File: config.mk
export PLATFORM = asap7
export DESIGN_NAME = data_transmitter
export DESIGN_NICKNAME = d
export VERILOG_FILES = /design/src/rtl/data_transmitter.sv
export SDC_FILE = /design/constraint.sdc
export NUM_CORES = 1
export LEC_CHECK = 0
export BUFFER_PORTS_ARGS = -buffer_cell BUFx2_ASAP7_75t_R
export CAP_MARGIN = 25
export CORE_ASPECT_RATIO = 0.5
export CORE_MARGIN = 1
export CORE_UTILIZATION = 51
export CORNER = WC
export CTS_CLUSTER_DIAMETER = 40
export CTS_CLUSTER_SIZE = 14
export DETAILED_ROUTE_END_ITERATION = 12
export GPL_ROUTABILITY_DRIVEN = 1
export PLACE_DENSITY_LB_ADDON = 0.08
export SETUP_SLACK_MARGIN = 50.0
export SLEW_MARGIN = 5
export SYNTH_ARGS = -nofsm -noshare
export SYNTH_HDL_FRONTEND = slang
export SYNTH_SLANG_ARGS = --single-unit
File: constraint.sdc
# times in ps, capacitances in fF
create_clock -name clk -period 337 [get_ports clk]
set_clock_uncertainty 10 [all_clocks]
set_input_delay 67.4 -clock clk [delete_from_list [all_inputs] [get_ports clk]]
set_output_delay 67.4 -clock clk [all_outputs]
set_load 3 [all_outputs]
File: src/rtl/data_transmitter.sv
// rtl/data_transmitter.sv - serialises a 32-bit word into four MSB-first byte strobes
// with link back-pressure and a programmable inter-byte gap.
module data_transmitter #(
  parameter int GAP_CYCLES = 2
) (
  input  logic        clk,
  input  logic        rst_n,
  input  logic [31:0] in_data,
  input  logic        in_data_ready,
  input  logic        in_tx_busy,
  output logic [7:0]  out_data,
  output logic        out_data_ready,
  output logic        out_busy,
  output logic        out_dropped
);

  localparam int CW = (GAP_CYCLES > 1) ? $clog2(GAP_CYCLES) : 1;

  typedef enum logic [1:0] {IDLE, SEND, GAP} state_t;

  state_t          state;
  logic [31:0]     shreg;
  logic [2:0]      byte_idx;
  logic [CW-1:0]   gap_cnt;

  always_ff @(posedge clk or negedge rst_n) begin
    if (!rst_n) begin
      state          <= IDLE;
      shreg          <= '0;
      byte_idx       <= '0;
      gap_cnt        <= '0;
      out_data       <= '0;
      out_data_ready <= 1'b0;
      out_busy       <= 1'b0;
      out_dropped    <= 1'b0;
    end else begin
      out_data_ready <= 1'b0;
      // Any request while a word is in flight is refused; the current word is untouched.
      out_dropped    <= in_data_ready && (state != IDLE);
      case (state)
        IDLE: begin
          if (in_data_ready) begin
            shreg    <= in_data;
            byte_idx <= '0;
            out_busy <= 1'b1;
            state    <= SEND;
          end
        end
        SEND: begin
          if (!in_tx_busy) begin
            out_data       <= shreg[31:24];
            shreg          <= {shreg[23:0], 8'h00};
            out_data_ready <= 1'b1;
            byte_idx       <= byte_idx + 3'd1;
            if (GAP_CYCLES > 0) begin
              gap_cnt <= CW'(GAP_CYCLES - 1);
              state   <= GAP;
            end else if (byte_idx == 3'd3) begin
              out_busy <= 1'b0;
              state    <= IDLE;
            end
          end
        end
        GAP: begin
          if (gap_cnt != '0) begin
            gap_cnt <= gap_cnt - CW'(1);
          end else if (byte_idx == 3'd4) begin
            // byte_idx reaches 4 only after the last byte of the word went out
            out_busy <= 1'b0;
            state    <= IDLE;
          end else begin
            state <= SEND;
          end
        end
        default: state <= IDLE;
      endcase
    end
  end

endmodule

# Word level (Yosys, flattened, before mapping)
# Index checks and enable logic that the tools add are counted.
[op_classes] add_sub_neg=2 n_eq_ne=7 muxes=20 bitwise_logic=1 n_reduce_logical=11
[op_table] op="$mux 32" count=2
[op_table] op="$pmux 32 s2" count=1
[op_table] op="$mux 1" count=8
[op_table] op="$ne 2x2->1 const B" count=4
[op_table] op="$reduce_bool 2->1" count=4
[op_table] op="$mux 2" count=3
[op_table] op="$mux 3" count=2
[op_table] op="$pmux 2 s3" count=1
[op_table] op="$pmux 3 s2" count=1
[op_table] op="$reduce_and 3->1" count=2
[op_table] op="$pmux 1 s2" count=2
[op_table] op="$reduce_and 2->1" count=2
[op_table] op="$reduce_and 4->1" count=1
[op_table] op="$add 3x1->3 const B" count=1
[op_table] op="$eq 3x3->1 const B" count=1
[op_table] op="$eq 2x1->1 const B" count=1
[op_table] op="$eq 2x2->1 const B" count=1
[op_table] op="$logic_not 2->1" count=1
[op_table] op="$logic_and 1x1->1" count=1
[op_table] op="$not 1->1" count=1
[op_table] op="$sub 1x1->1 const B" count=1
[word_totals] reg_bits=49

# Logic depth before layout (Yosys ltp)
# Gate-level depths: netlist of run 1.
[logic_depth] ltp_word=4 depth_mapped=6 mapped_depth_nobuf=5

# Worst setup path after synthesis of run 1
# No wires, ideal clock.
[synth_path] kind="reg2reg" startpoint="register state[1]" endpoint="register shreg[27]" setup_ps=37.8 arrival_time_ps=310.6 t_required_ps=289.2 path_slack_ps=-21.4 path_stages_with_launch=6 path_buffers=1 synth_period_minus_slack_ps=358.4 cell_sequence="DFFASRHQNx1 -> INVx3 -> BUFx3 -> OR3x1 -> OA211x2 -> AOI21x1"
[synth_between] elab_chain_cells=3
[synth_rtl] item="start: declaration" line="21" source="state_t state;"
[synth_rtl] item="start signal: assignment" line="28" source="state <= IDLE;"
[synth_rtl] item="start signal: assignment" line="46" source="state <= SEND;"
[synth_rtl] item="start signal: assignment" line="57" source="state <= GAP;"
[synth_rtl] item="$eq 2x1->1 / $logic_not 2->1 (equally long branches)" line="40" source="case (state)"
[synth_rtl] item="$ne 2x2->1 (no line) / $reduce_bool 2->1 (equally long branches)"
[synth_rtl] item="$reduce_and 3->1 (no line)"
[synth_rtl] item="end signal: assignment" line="43" source="shreg <= in_data;"
[synth_rtl] item="end signal: assignment" line="52" source="shreg <= {shreg[23:0], 8'h00};"
[synth_rtl] item="end: declaration" line="22" source="logic [31:0] shreg;"
# Several ways; a longest one is shown, not always the timed one.
# A chain may end at the register's enable or synchronous reset.

# Final worst setup path of run 1
[layout_path] startpoint="register state[0]" endpoint="register out_data[0]"
[layout_between] elab_chain_cells=2
[layout_rtl] item="$eq 2x1->1" line="40"
[layout_rtl] item="$reduce_and 2->1 (no line)"
[layout_rtl] item="end signal: assignment" line="51" source="out_data <= shreg[31:24];"
[layout_rtl] item="end: declaration" line="11" source="output logic [7:0] out_data,"
# No other way between the ends.

==> results of run 1 <==
through the flow:
step	instance area (µm²)	worst slack [ps]	TNS [ps]	total power, µW	std cells
after floorplan	37.8	-21.4	-599	519	289
after global placement	42.6	-9.57	-213	565	380
after detailed placement	42.6	-15.9	-346	569	380
after CTS	45.1	-12.1	-230	660	407
after global routing	46.0	-23.4	-650	697	416
final	46.0	-14.8	-343	671	416
how the worst max path moves through the flow:
stage              from     endpoint  slack (ps)
3_3_place_gp   state[0]    shreg[26]         -10
5_1_grt        state[0]    shreg[18]         -23
6_report       state[0]  out_data[0]         -15
4_1_cts        state[0]  out_data[0]         -12
2_1_floorplan  state[1]    shreg[27]         -21
3_5_place_dp   state[0]    shreg[23]         -16
worst max-delay path, delay by kind of cell, from the launching register on:
kind                   cells  cell delay [ps]
DFF                        1              112
AOI/OAI and AO/OA          1               35
buffers and inverters      3              115
and+or+nand+nor            2               50
synthesized netlist by cell type:
library cell             count  area [µm²]
DFFASRHQNx1_ASAP7_75t_R     49        18.6
INVx1_ASAP7_75t_R           48        2.10
OR3x1_ASAP7_75t_R           27        2.36
AOI21x1_ASAP7_75t_R         26        3.03
OA211x2_ASAP7_75t_R         24        2.80
OA21x2_ASAP7_75t_R          13        1.33
BUFx3_ASAP7_75t_R           10       0.875
NAND2x1_ASAP7_75t_R         10       0.875
AO22x1_ASAP7_75t_R           8        1.05
AO21x1_ASAP7_75t_R           4       0.350
BUFx2_ASAP7_75t_R            4       0.292
AND3x1_ASAP7_75t_R           2       0.175
BUFx6f_ASAP7_75t_R           2       0.292
INVx3_ASAP7_75t_R            2       0.146
OR2x2_ASAP7_75t_R            2       0.175
AND2x2_ASAP7_75t_R           1      0.0875
AND2x4_ASAP7_75t_R           1       0.146
AND4x1_ASAP7_75t_R           1       0.102
AND5x1_ASAP7_75t_R           1       0.117
AO221x1_ASAP7_75t_R          1       0.146
AO32x1_ASAP7_75t_R           1       0.117
NOR2x1_ASAP7_75t_R           1      0.0875
OAI21x1_ASAP7_75t_R          1       0.117
OAI22x1_ASAP7_75t_R          1       0.146
TIEHIx1_ASAP7_75t_R          1      0.0437
final cells by class:
| type | instances | area, µm² |
|---|---|---|
| clock buffers | 7 | 0.758 |
| fillers | 394 | 20.7 |
| inverters | 50 | 2.25 |
| well taps | 42 | 1.22 |
| flip-flops and latches | 49 | 18.6 |
| repair buffers | 93 | 7.64 |
| tie cells | 49 | 2.14 |
| multi-input cells | 126 | 13.4 |
layout by cell type, fill, tap and decap left out, types with 2 or more instances in the layout:
cell	Yosys	layout
BUFx2_ASAP7_75t_R	4	63
DFFASRHQNx1_ASAP7_75t_R	49	49
TIEHIx1_ASAP7_75t_R	1	49
INVx1_ASAP7_75t_R	48	48
OR3x1_ASAP7_75t_R	27	27
AOI21x1_ASAP7_75t_R	26	26
OA211x2_ASAP7_75t_R	24	24
BUFx3_ASAP7_75t_R	10	23
OA21x2_ASAP7_75t_R	13	13
NAND2x1_ASAP7_75t_R	10	10
AO22x1_ASAP7_75t_R	8	8
BUFx6f_ASAP7_75t_R	2	6
BUFx4_ASAP7_75t_R	0	5
AO21x1_ASAP7_75t_R	4	3
INVx3_ASAP7_75t_R	2	2
OR2x2_ASAP7_75t_R	2	2
BUFx4f_ASAP7_75t_R	0	2
cell families after synthesis:
kind of cell           share of synthesized area [%]
buffers and inverters                           10.4
flip-flops                                      52.3
AO/OA/AOI/OAI                                   25.6
other                                          0.123
AND/OR/NAND/NOR                                 11.6
sequential cells by signal (all words and copies together) (netlist names):
| signal | flops |
|---|---|
| out_dropped | 1 |
| out_busy | 1 |
| out_data | 8 |
| shreg | 32 |
| byte_idx | 3 |
| out_data_ready | 1 |
| gap_cnt | 1 |
| state | 2 |
repair_timing:
| action | 4_1_cts | 5_1_grt |
|---|---|---|
| gates cloned | 0 | 1 |
| resized for setup | 17 | 7 |
| hold endpoints to repair | 19 | 4 |
| setup buffers | 13 | 4 |
| pin swaps | 2 | 2 |
| setup endpoints to repair | 57 | 60 |
| hold buffers | 7 | 4 |
layer usage:
metal | part of all wire [%] | vias up | routed length, µm
M4 | 10 | 32 | 68
M1 | - | 1022 | -
M5 | 4.1 | 0 | 27
M6 | 0 | 0 | 0
M7 | 0 | - | 0
M2 | 39 | 1388 | 257
M3 | 46 | 150 | 305
where the power goes:
group / total (µW) / switching [µW] / internal [µW]
Combinational: 329 / 157 / 172
Clock: 70.6 / 39.5 / 31.1
Sequential: 271 / 43.5 / 227
Total: 671 / 240 / 430
==> out/qor.tcl, run 1 <==
set qor(worstPathCellList) {BUFx3 -> OR3x1 -> INVx3 -> BUFx3 -> NAND2x1 -> OA21x2}
set qor(worst_setup_path_start_kind) {flop}
set qor(grt_setup_unrepaired) {yes}
set qor(layout.nets) 410
set qor(route.detailed.wl_per_inst_um) 1.58
set qor(layout.core_utilization_pct) 68.9
set qor(leakagePower_uw) 0.435
set qor(floorplan.die_area_um2) 109
set qor(max-vdd-ir-drop_mv) 5.05
set qor(timing_worst_slew_pin_value_ps) 98.5
set qor(clock_sinks) 49
set qor(post_synth_inst_count) 241
set qor(setup_viol) 33
set qor(hold-worst-slack_ps) 20.9
set qor(area_delta_synth_final_pct) 29.5
set qor(cap_viol_max_count) 0
set qor(design.core.area_um2) 66.7
set qor(grt_pass1_wl_mm) 1.06
set qor(yosysUniqueCellTypes) 25
set qor(track_usage_pct) 7.62
set qor(grt-busiest-layer) {M2}
set qor(finalWirelength_um) 658
set qor(max_freq_mhz) 2840
set qor(place.detailed.hpwl_um) 467
set qor(use_m4_pct) 3.67
set qor(initialDrtViolationCount) 31
set qor(crit-reg2reg-capture) {out_data[0]}
set qor(timing.hold.worst.class) {primary input to asynchronous set/reset pin}
set qor(drtPass1Iterations) 2
set qor(gp_congestion) 0.525
set qor(slew_headroom_pct) 69.2
set qor(synth_seq_area_share_pct) 52.3
set qor(tritoncts) {built}
set qor(antennaDiodeCount) 0
set qor(criticalPathCategory) {flop to flop}
set qor(powerDensity_mw_per_mm2) 14600
set qor(violations) {setup timing}
set qor(critPathSlowestCell) {DFFASRHQNx1_ASAP7_75t_R}
set qor(required_ps) 382
set qor(period_share_pct) 104
set qor(arrival_time_at_the_worst_endpoint_ps) 397
set qor(fp.dieW_um) 13.8
set qor(cts-htree-levels) 2
set qor(worst_path_most_repeated_cell) {BUFx3_ASAP7_75t_R}
set qor(grt_start_max_net_pins) 35
set qor(floorplan.rows) 21
set qor(final_hold_viol_count) 0
set qor(portBuffers) 46
set qor(via_count_of_the_first_global_routing_pass) 2433
set qor(drt.antenna.violating_nets) 0
set qor(setup_ws_ps) -14.8
set qor(pins_over_their_slew_limit) 0
set qor(design.portCount) 47
set qor(cts-root-buf) {BUFx4_ASAP7_75t_R}
set qor(syn-mean-instance-area_um2) 0.147
set qor(outcome) {complete, but fails checks}
set qor(worst_r2r_path_depth) 6
set qor(yosys_warnings) 1
set qor(synth_register_bits) 49
set qor(r2r_setup_slack_ps) -15
set qor(clockBufferDepth) 2
set qor(mappedNetlistArea_um2) 35.5
set qor(cts.clk_slew.worst_paths_ps) 39
set qor(drc) 0
set qor(worst-path-max-fanout) 16
set qor(clkLatencyLatePin_ps) 83
set qor(initial_core_util_pct) 53.2
set qor(m2_usage_pct) 16.7
set qor(use_m3_pct) 15.0
set qor(post_drt_via_cell_ratio) 6.23
set qor(critPathMaxStageDelay_ps) 112
set qor(drive_gt1_share_pct) 39.0
set qor(cts-buffers-inserted) 5
set qor(min_period_ps) 352
set qor(global_route.overflow_total) 0
set qor(die_height_um) 7.90
set qor(worst_setup_path_end_kind) {flop}
set qor(critical_path.reg2reg.startpoint) {state[0]}
set qor(routed-via-count) 2592
Note: power is estimated with default switching activity, not from simulation.
==> inputs of run 2 (changes only) <==
--- a/config.mk
+++ b/config.mk
@@ -5,15 +5,14 @@
 export SDC_FILE = /design/constraint.sdc
 export NUM_CORES = 1
 export LEC_CHECK = 0
-export BUFFER_PORTS_ARGS = -buffer_cell BUFx2_ASAP7_75t_R
 export CAP_MARGIN = 25
 export CORE_ASPECT_RATIO = 0.5
-export CORE_MARGIN = 1
-export CORE_UTILIZATION = 51
+export CORE_UTILIZATION = 55
 export CORNER = WC
 export CTS_CLUSTER_DIAMETER = 40
 export CTS_CLUSTER_SIZE = 14
 export DETAILED_ROUTE_END_ITERATION = 12
+export DONT_BUFFER_PORTS = 1
 export GPL_ROUTABILITY_DRIVEN = 1
 export PLACE_DENSITY_LB_ADDON = 0.08
 export SETUP_SLACK_MARGIN = 50.0
==> constraint.sdc (replaced) <==
# times in ps, capacitances in fF
create_clock -name clk -period 337 [get_ports clk]
set_clock_uncertainty 10 [all_clocks]
set_input_delay 67.4 -clock clk [delete_from_list [all_inputs] [get_ports clk]]
set_output_delay 67.4 -clock clk [all_outputs]
set_load 5 [all_outputs]
==> run 2 against run 1 <==
The flow still finishes with violations (setup timing). Non-clock buffer count decreased by 23. Flip-flop and latch count unchanged. Largest power group unchanged. Setup slack lost 11 ps. Final cell count decreased by 5.5%. Global-route usage increased by 0.78 points. Via count down 0.50%. Final area shrank 3.0%. Sequential power is 1% higher. Clock-buffer cell count fell by 1. Critical endpoint is now out_data[5]. Register-to-register slack worse by 11 ps. Die area decreased by 5.9%. Sequential share of layout area grew 1.3 points.
==> out/qor.tcl, run 2 (synthesized netlist as in run 1, its figures left out) <==
set qor(antennaDiodeCount) 0
set qor(drt.antenna.violating_nets) 0
set qor(layout.nets) 388
set qor(worst_setup_path_start_kind) {flop}
set qor(timing.hold.worst.class) {primary input to flop}
set qor(dpl-instance-area_um2) 38.9
set qor(post_drt_via_cell_ratio) 6.56
set qor(cts-htree-levels) 2
set qor(mostFrequentLayoutCell) {BUFx2_ASAP7_75t_R}
set qor(final_cell_mix) {52 x BUFx2_ASAP7_75t_R, 49 x DFFASRHQNx1_ASAP7_75t_R, 49 x TIEHIx1_ASAP7_75t_R}
set qor(portBuffers) 0
set qor(power_internal_uw) 417
set qor(floorplan.die_area_um2) 103
set qor(report.power.total_uw) 674
set qor(finalWirelength_um) 710
set qor(die_height_um) 7.68
set qor(design.portCount) 47
set qor(floorplan.rows) 20
set qor(m4WireLength_um) 76
set qor(criticalPathCategory) {flop to flop}
set qor(track_usage_pct) 8.41
set qor(grt_pass1_wl_mm) 1.10
set qor(design.core.area_um2) 61.2
set qor(route.detailed.wl_per_inst_um) 1.81
set qor(gp_congestion) 0.542
set qor(largest_register) {shreg}
set qor(initial_core_util_pct) 58.0
set qor(relative_contribution_of_combinational_cells_to_total_power_pct) 48.2
set qor(via_count_of_the_first_global_routing_pass) 2430
set qor(max_freq_mhz) 2760
set qor(area_delta_synth_final_pct) 25.6
set qor(min_period_ps) 362
set qor(violations) {setup timing}
set qor(final.fill_count) 310
set qor(worst_setup_path_end_kind) {flop}
set qor(worst-path-max-fanout) 8
set qor(initialDrtViolationCount) 65
set qor(biggest_registers_after_layout) {shreg (32), out_data (8), byte_idx (3)}
set qor(power.share.clock_pct) 11.1
set qor(setup_viol) 44
set qor(max-vdd-ir-drop_mv) 5.04
set qor(timing_worst_slew_pin_value_ps) 105
set qor(routed-via-count) 2579
set qor(final_hold_viol_count) 0
set qor(m2Wirelength_um) 280
set qor(postLayoutCellArea_um2) 44.6
set qor(global_route.overflow_total) 0
set qor(arrival_time_at_the_worst_endpoint_ps) 407
set qor(power_frac_seq_pct) 40.8
set qor(clkLatencyLatePin_ps) 85
set qor(grt_setup_unrepaired) {yes}
set qor(grt_start_max_net_pins) 38
set qor(leakagePower_uw) 0.416
set qor(tritoncts) {built}
set qor(pins_over_their_slew_limit) 0
set qor(cts-buffers-inserted) 5
set qor(setup_total_negative_slack_ps) -731
set qor(cts.clk_slew.worst_paths_ps) 41
set qor(outcome) {complete, but fails checks}
set qor(fp.dieW_um) 13.4
set qor(required_ps) 382
set qor(slew_headroom_pct) 67.3
set qor(cts-root-buf) {BUFx4_ASAP7_75t_R}
set qor(powerDensity_mw_per_mm2) 15100
set qor(drive_gt1_share_pct) 39.9
set qor(setup_ws_ps) -25.4
set qor(drc) 0
set qor(layout.core_utilization_pct) 72.9
set qor(period_share_pct) 108
set qor(clock_sinks) 49
set qor(place.detailed.hpwl_um) 454
set qor(netSwitchingFraction_pct) 38.0
set qor(power.net_switching_uw) 256
set qor(largest_reg_flops) 32
set qor(cap_viol_max_count) 0
set qor(m3RoutedLength_um) 329
set qor(clockBufferDepth) 2
set qor(drtPass1Iterations) 4
==> run 2: cell count changes in the layout (fill, tap and decap cells not counted), moves of 3 or more <==
cell | previous run | this run
AO22x1_ASAP7_75t_R | 8 | 5
BUFx3_ASAP7_75t_R | 23 | 10
AO22x2_ASAP7_75t_R | 0 | 3
INVx2_ASAP7_75t_R | 0 | 12
BUFx2_ASAP7_75t_R | 63 | 52
INVx1_ASAP7_75t_R | 48 | 37
==> run 2: metal layers <==
metal | track usage [%] | up-vias | share of wire (%)
M3 | 15.8 | 168 | 46
M2 | 19.6 | 1405 | 39
M4 | 3.77 | 27 | 11
M7 | 0 | - | 0
M6 | 0 | 0 | 0
M5 | 2.43 | 0 | 3.2
M1 | - | 979 | -
==> run 2: area by class of cell <==
cell class                 count  area, µm²  share of cell area (%)
tie                           49       2.14                    4.80
clock inverter                 2      0.146                   0.327
clock buffer                   6      0.714                    1.60
multi-input combinational    126       13.6                    30.4
timing repair buffer          70       5.83                    13.1
timing repair inverter         1     0.0583                   0.131
tap                           40       1.17                    2.61
inverter                      50       2.41                    5.39
sequential                    49       18.6                    41.6
==> run 2: stage by stage <==
stage / instances / setup WS [ps] / hold WS, ps
after floorplan: 289 / -21.4 / 29.2
after global placement: 330 / -27.3 / 30.3
after detailed placement: 330 / -33.5 / 30.0
after CTS: 388 / -21.9 / 1.14
after global routing: 393 / -33.2 / 1.84
final: 393 / -25.4 / 1.59
==> run 2: power by group through the flow <==
stage | Clock (µW) | Sequential, µW | Combinational, µW
floorplan | 0 | 269 | 259
global placement | 0 | 275 | 275
detailed placement | 0 | 276 | 280
CTS | 75.9 | 273 | 306
global route | 79.2 | 278 | 340
finish | 74.5 | 275 | 325
==> run 2: repair_timing <==
action / 4_1_cts / 5_1_grt
hold buffers: 44 / 0
hold endpoints to repair: 83 / 0
setup buffers: 5 / 2
setup endpoints to repair: 57 / 60
pin swaps: 2 / 8
cloned: 1 / 3
==> run 2: worst paths after layout <==
| kind | startpoint | end | slack, ps | cells past startpoint |
|---|---|---|---|---|
| min in group asynchronous | rst_n | shreg[15] | 15 | 3 |
| worst max-delay path | state[0] | out_data[5] | -25 | 6 |
| worst min register to register | shreg[14] | shreg[14] | 73 | 1 |
| worst max register to register | state[0] | out_data[5] | -25 | 6 |
| max in group asynchronous | rst_n | shreg[23] | 197 | 4 |
| worst min-delay path | in_data[31] | shreg[31] | 2 | 3 |
==> run 2: worst max-delay path, cell delays in order (launching register included) <==
cell and delay, ps:
DFFASRHQNx1_ASAP7_75t_R 117, BUFx3_ASAP7_75t_R 42, OR3x1_ASAP7_75t_R 44, INVx3_ASAP7_75t_R 32, BUFx3_ASAP7_75t_R 37, NAND2x1_ASAP7_75t_R 15, OA21x2_ASAP7_75t_R 35
==> inputs of run 3 (changes only) <==
==> constraint.sdc (replaced) <==
# times in ps, capacitances in fF
create_clock -name clk -period 440 [get_ports clk]
set_clock_uncertainty 10 [all_clocks]
set_input_delay 88 -clock clk [delete_from_list [all_inputs] [get_ports clk]]
set_output_delay 88 -clock clk [all_outputs]
set_load 5 [all_outputs]
==> run 3 against run 2 <==
The run now ends clean. Clock-buffer cell count is 2 higher. Maximum frequency is 5.5% lower. Die area did not move. Worst hold slack better by 5.9 ps. Critical path depth decreased by 2. Via count down 9.0%. First-iteration DRC count is 45% lower. Sequential share of layout area up 4.3 points. Non-clock buffer count shrank 47. Clock power shrank 11%. Setup slack better by 82 ps. Final area is 9.4% lower. Critical endpoint is now shreg[6]. Largest power group unchanged.
==> out/qor.tcl, run 3 (synthesized netlist as in run 1, its figures left out) <==
set qor(outcome) {finished clean}
set qor(max-vdd-ir-drop_mv) 3.85
set qor(place.detailed.instances) 318
set qor(power.share.clock_pct) 13.7
set qor(r2r_setup_slack_ps) 57
set qor(netSwitchingFraction_pct) 37.4
set qor(worst_r2r_path_depth) 4
set qor(timing_worst_slew_pin_value_ps) 118
set qor(power_internal_uw) 304
set qor(portBuffers) 0
set qor(powerDensity_mw_per_mm2) 12000
set qor(cap_viol_max_count) 0
set qor(power_frac_seq_pct) 42.6
set qor(route.detailed.wl_per_inst_um) 1.80
set qor(period_share_pct) 87.1
set qor(min_period_ps) 383
set qor(m3RoutedLength_um) 276
set qor(layout.core_utilization_pct) 66.0
set qor(drive_gt1_share_pct) 24.6
set qor(timing.hold.worst.class) {primary input to flop}
set qor(report.power.total_uw) 487
set qor(gp_congestion) 0.528
set qor(crit-reg2reg-capture) {shreg[6]}
set qor(finalWirelength_um) 621
set qor(multi_input_area_um2) 13.3
set qor(critical_path.reg2reg.startpoint) {state[0]}
set qor(required_ps) 487
set qor(layout.area.seq_um2) 18.6
set qor(setup_viol) 0
set qor(cts.clk_slew.worst_paths_ps) 40
set qor(fin_cells) 345
set qor(antennaDiodeCount) 0
set qor(grt_setup_unrepaired) {no}
set qor(grt_pass1_wl_um) 981
set qor(pins_over_their_slew_limit) 0
set qor(clockBufferDepth) 2
set qor(design.portCount) 47
set qor(layout.nets) 340
set qor(worst_setup_path_end_kind) {flop}
set qor(post_drt_via_cell_ratio) 6.81
set qor(slew_headroom_pct) 63.0
set qor(floorplan.die_area_um2) 103
set qor(worst_setup_path_start_kind) {flop}
set qor(max_freq_mhz) 2610
set qor(criticalPathCategory) {flop to flop}
set qor(m2Wirelength_um) 231
set qor(fp.dieW_um) 13.4
set qor(final_hold_viol_count) 0
set qor(biggest_registers_after_layout) {shreg (32), out_data (8), byte_idx (3)}
set qor(floorplan.rows) 20
set qor(final.fill_count) 353
set qor(initialDrtViolationCount) 36
set qor(final_cell_mix) {49 x DFFASRHQNx1_ASAP7_75t_R, 49 x TIEHIx1_ASAP7_75t_R, 48 x INVx1_ASAP7_75t_R}
set qor(cts-buffers-inserted) 5
set qor(area_delta_synth_final_pct) 13.7
set qor(drt.antenna.violating_nets) 0
set qor(grt_start_max_net_pins) 50
set qor(initial_core_util_pct) 58.0
set qor(largest_reg_flops) 32
set qor(setup_total_negative_slack_ps) 0
set qor(drc) 0
set qor(dpl-instance-area_um2) 37.8
set qor(cts-root-buf) {BUFx4_ASAP7_75t_R}
set qor(die_height_um) 7.68
set qor(drtPass1Iterations) 2
set qor(worst-path-max-fanout) 18
set qor(via_count_of_the_first_global_routing_pass) 2167
set qor(global_route.overflow_total) 0
set qor(track_usage_pct) 7.62
set qor(critPathLaunch) {state[0]}
set qor(relative_contribution_of_combinational_cells_to_total_power_pct) 43.8
set qor(routed-via-count) 2348
set qor(power.net_switching_uw) 182
set qor(leakagePower_uw) 0.341
set qor(design.core.area_um2) 61.2
set qor(m4WireLength_um) 88
set qor(largest_register) {shreg}
set qor(place.detailed.hpwl_um) 429
set qor(tritoncts) {built}
set qor(endpoint) {shreg[6]}
set qor(postLayoutCellArea_um2) 40.4
set qor(clkLatencyLatePin_ps) 84
set qor(arrival_time_at_the_worst_endpoint_ps) 430
set qor(dr.max_layer_used) {M5}
set qor(cts-htree-levels) 2
set qor(clock_sinks) 49
## run 3: layout make-up
type | instances | share of cell area (%)
Multi-Input combinational cell | 126 | 33.0
Tap cell | 40 | 2.89
Tie cell | 49 | 5.30
Sequential cell | 49 | 46.0
Timing Repair Buffer | 23 | 4.65
Clock buffer | 8 | 2.63
Inverter | 50 | 5.56
## run 3: per-stage QoR
step,setup WS (ps),hold slack [ps]
global placement,51.6,50.9
finish,56.6,7.49
detailed placement,45.1,50.7
floorplan,81.6,49.8
CTS,53.5,3.40
global route,46.7,2.28
## run 3: power by group through the flow
stage               sequential, µW  combinational [µW]  clock, µW
floorplan                      206                 195          0
global placement               209                 200          0
detailed placement             211                 202          0
CTS                            207                 207       67.4
global route                   210                 224       70.9
finish                         207                 213       66.6
## run 3: what timing repair did
action	CTS	global route
hold endpoints to repair	58	2
cloned	1	0
setup buffers	0	6
endpoints found under the setup margin	24	8
hold buffers	11	1
pin swaps	1	1
## run 3: critical path, stage by stage, from the launching register on
cell and delay (ps):
DFFASRHQNx1_ASAP7_75t_R 120, NAND2x1_ASAP7_75t_R 58, AO21x2_ASAP7_75t_R 73, BUFx6f_ASAP7_75t_R 52, AO22x1_ASAP7_75t_R 38
## run 3: worst min path at each step
stage	from	endpoint	slack (ps)	depth (start not counted)
2_1_floorplan	rst_n	byte_idx[0]	50	0
3_3_place_gp	rst_n	shreg[0]	51	0
3_5_place_dp	rst_n	shreg[0]	51	0
4_1_cts	in_tx_busy	gap_cnt	3	2
5_1_grt	in_data_ready	byte_idx[1]	2	2
6_report	in_data_ready	byte_idx[1]	7	2
## run 3: metal layers
layer | vias to the layer above | global-route usage, %
M2 | 1265 | 16.9
M4 | 25 | 4.32
M6 | 0 | 0
M7 | - | 0
M3 | 174 | 14.1
M5 | 0 | 2.56
M1 | 884 | -
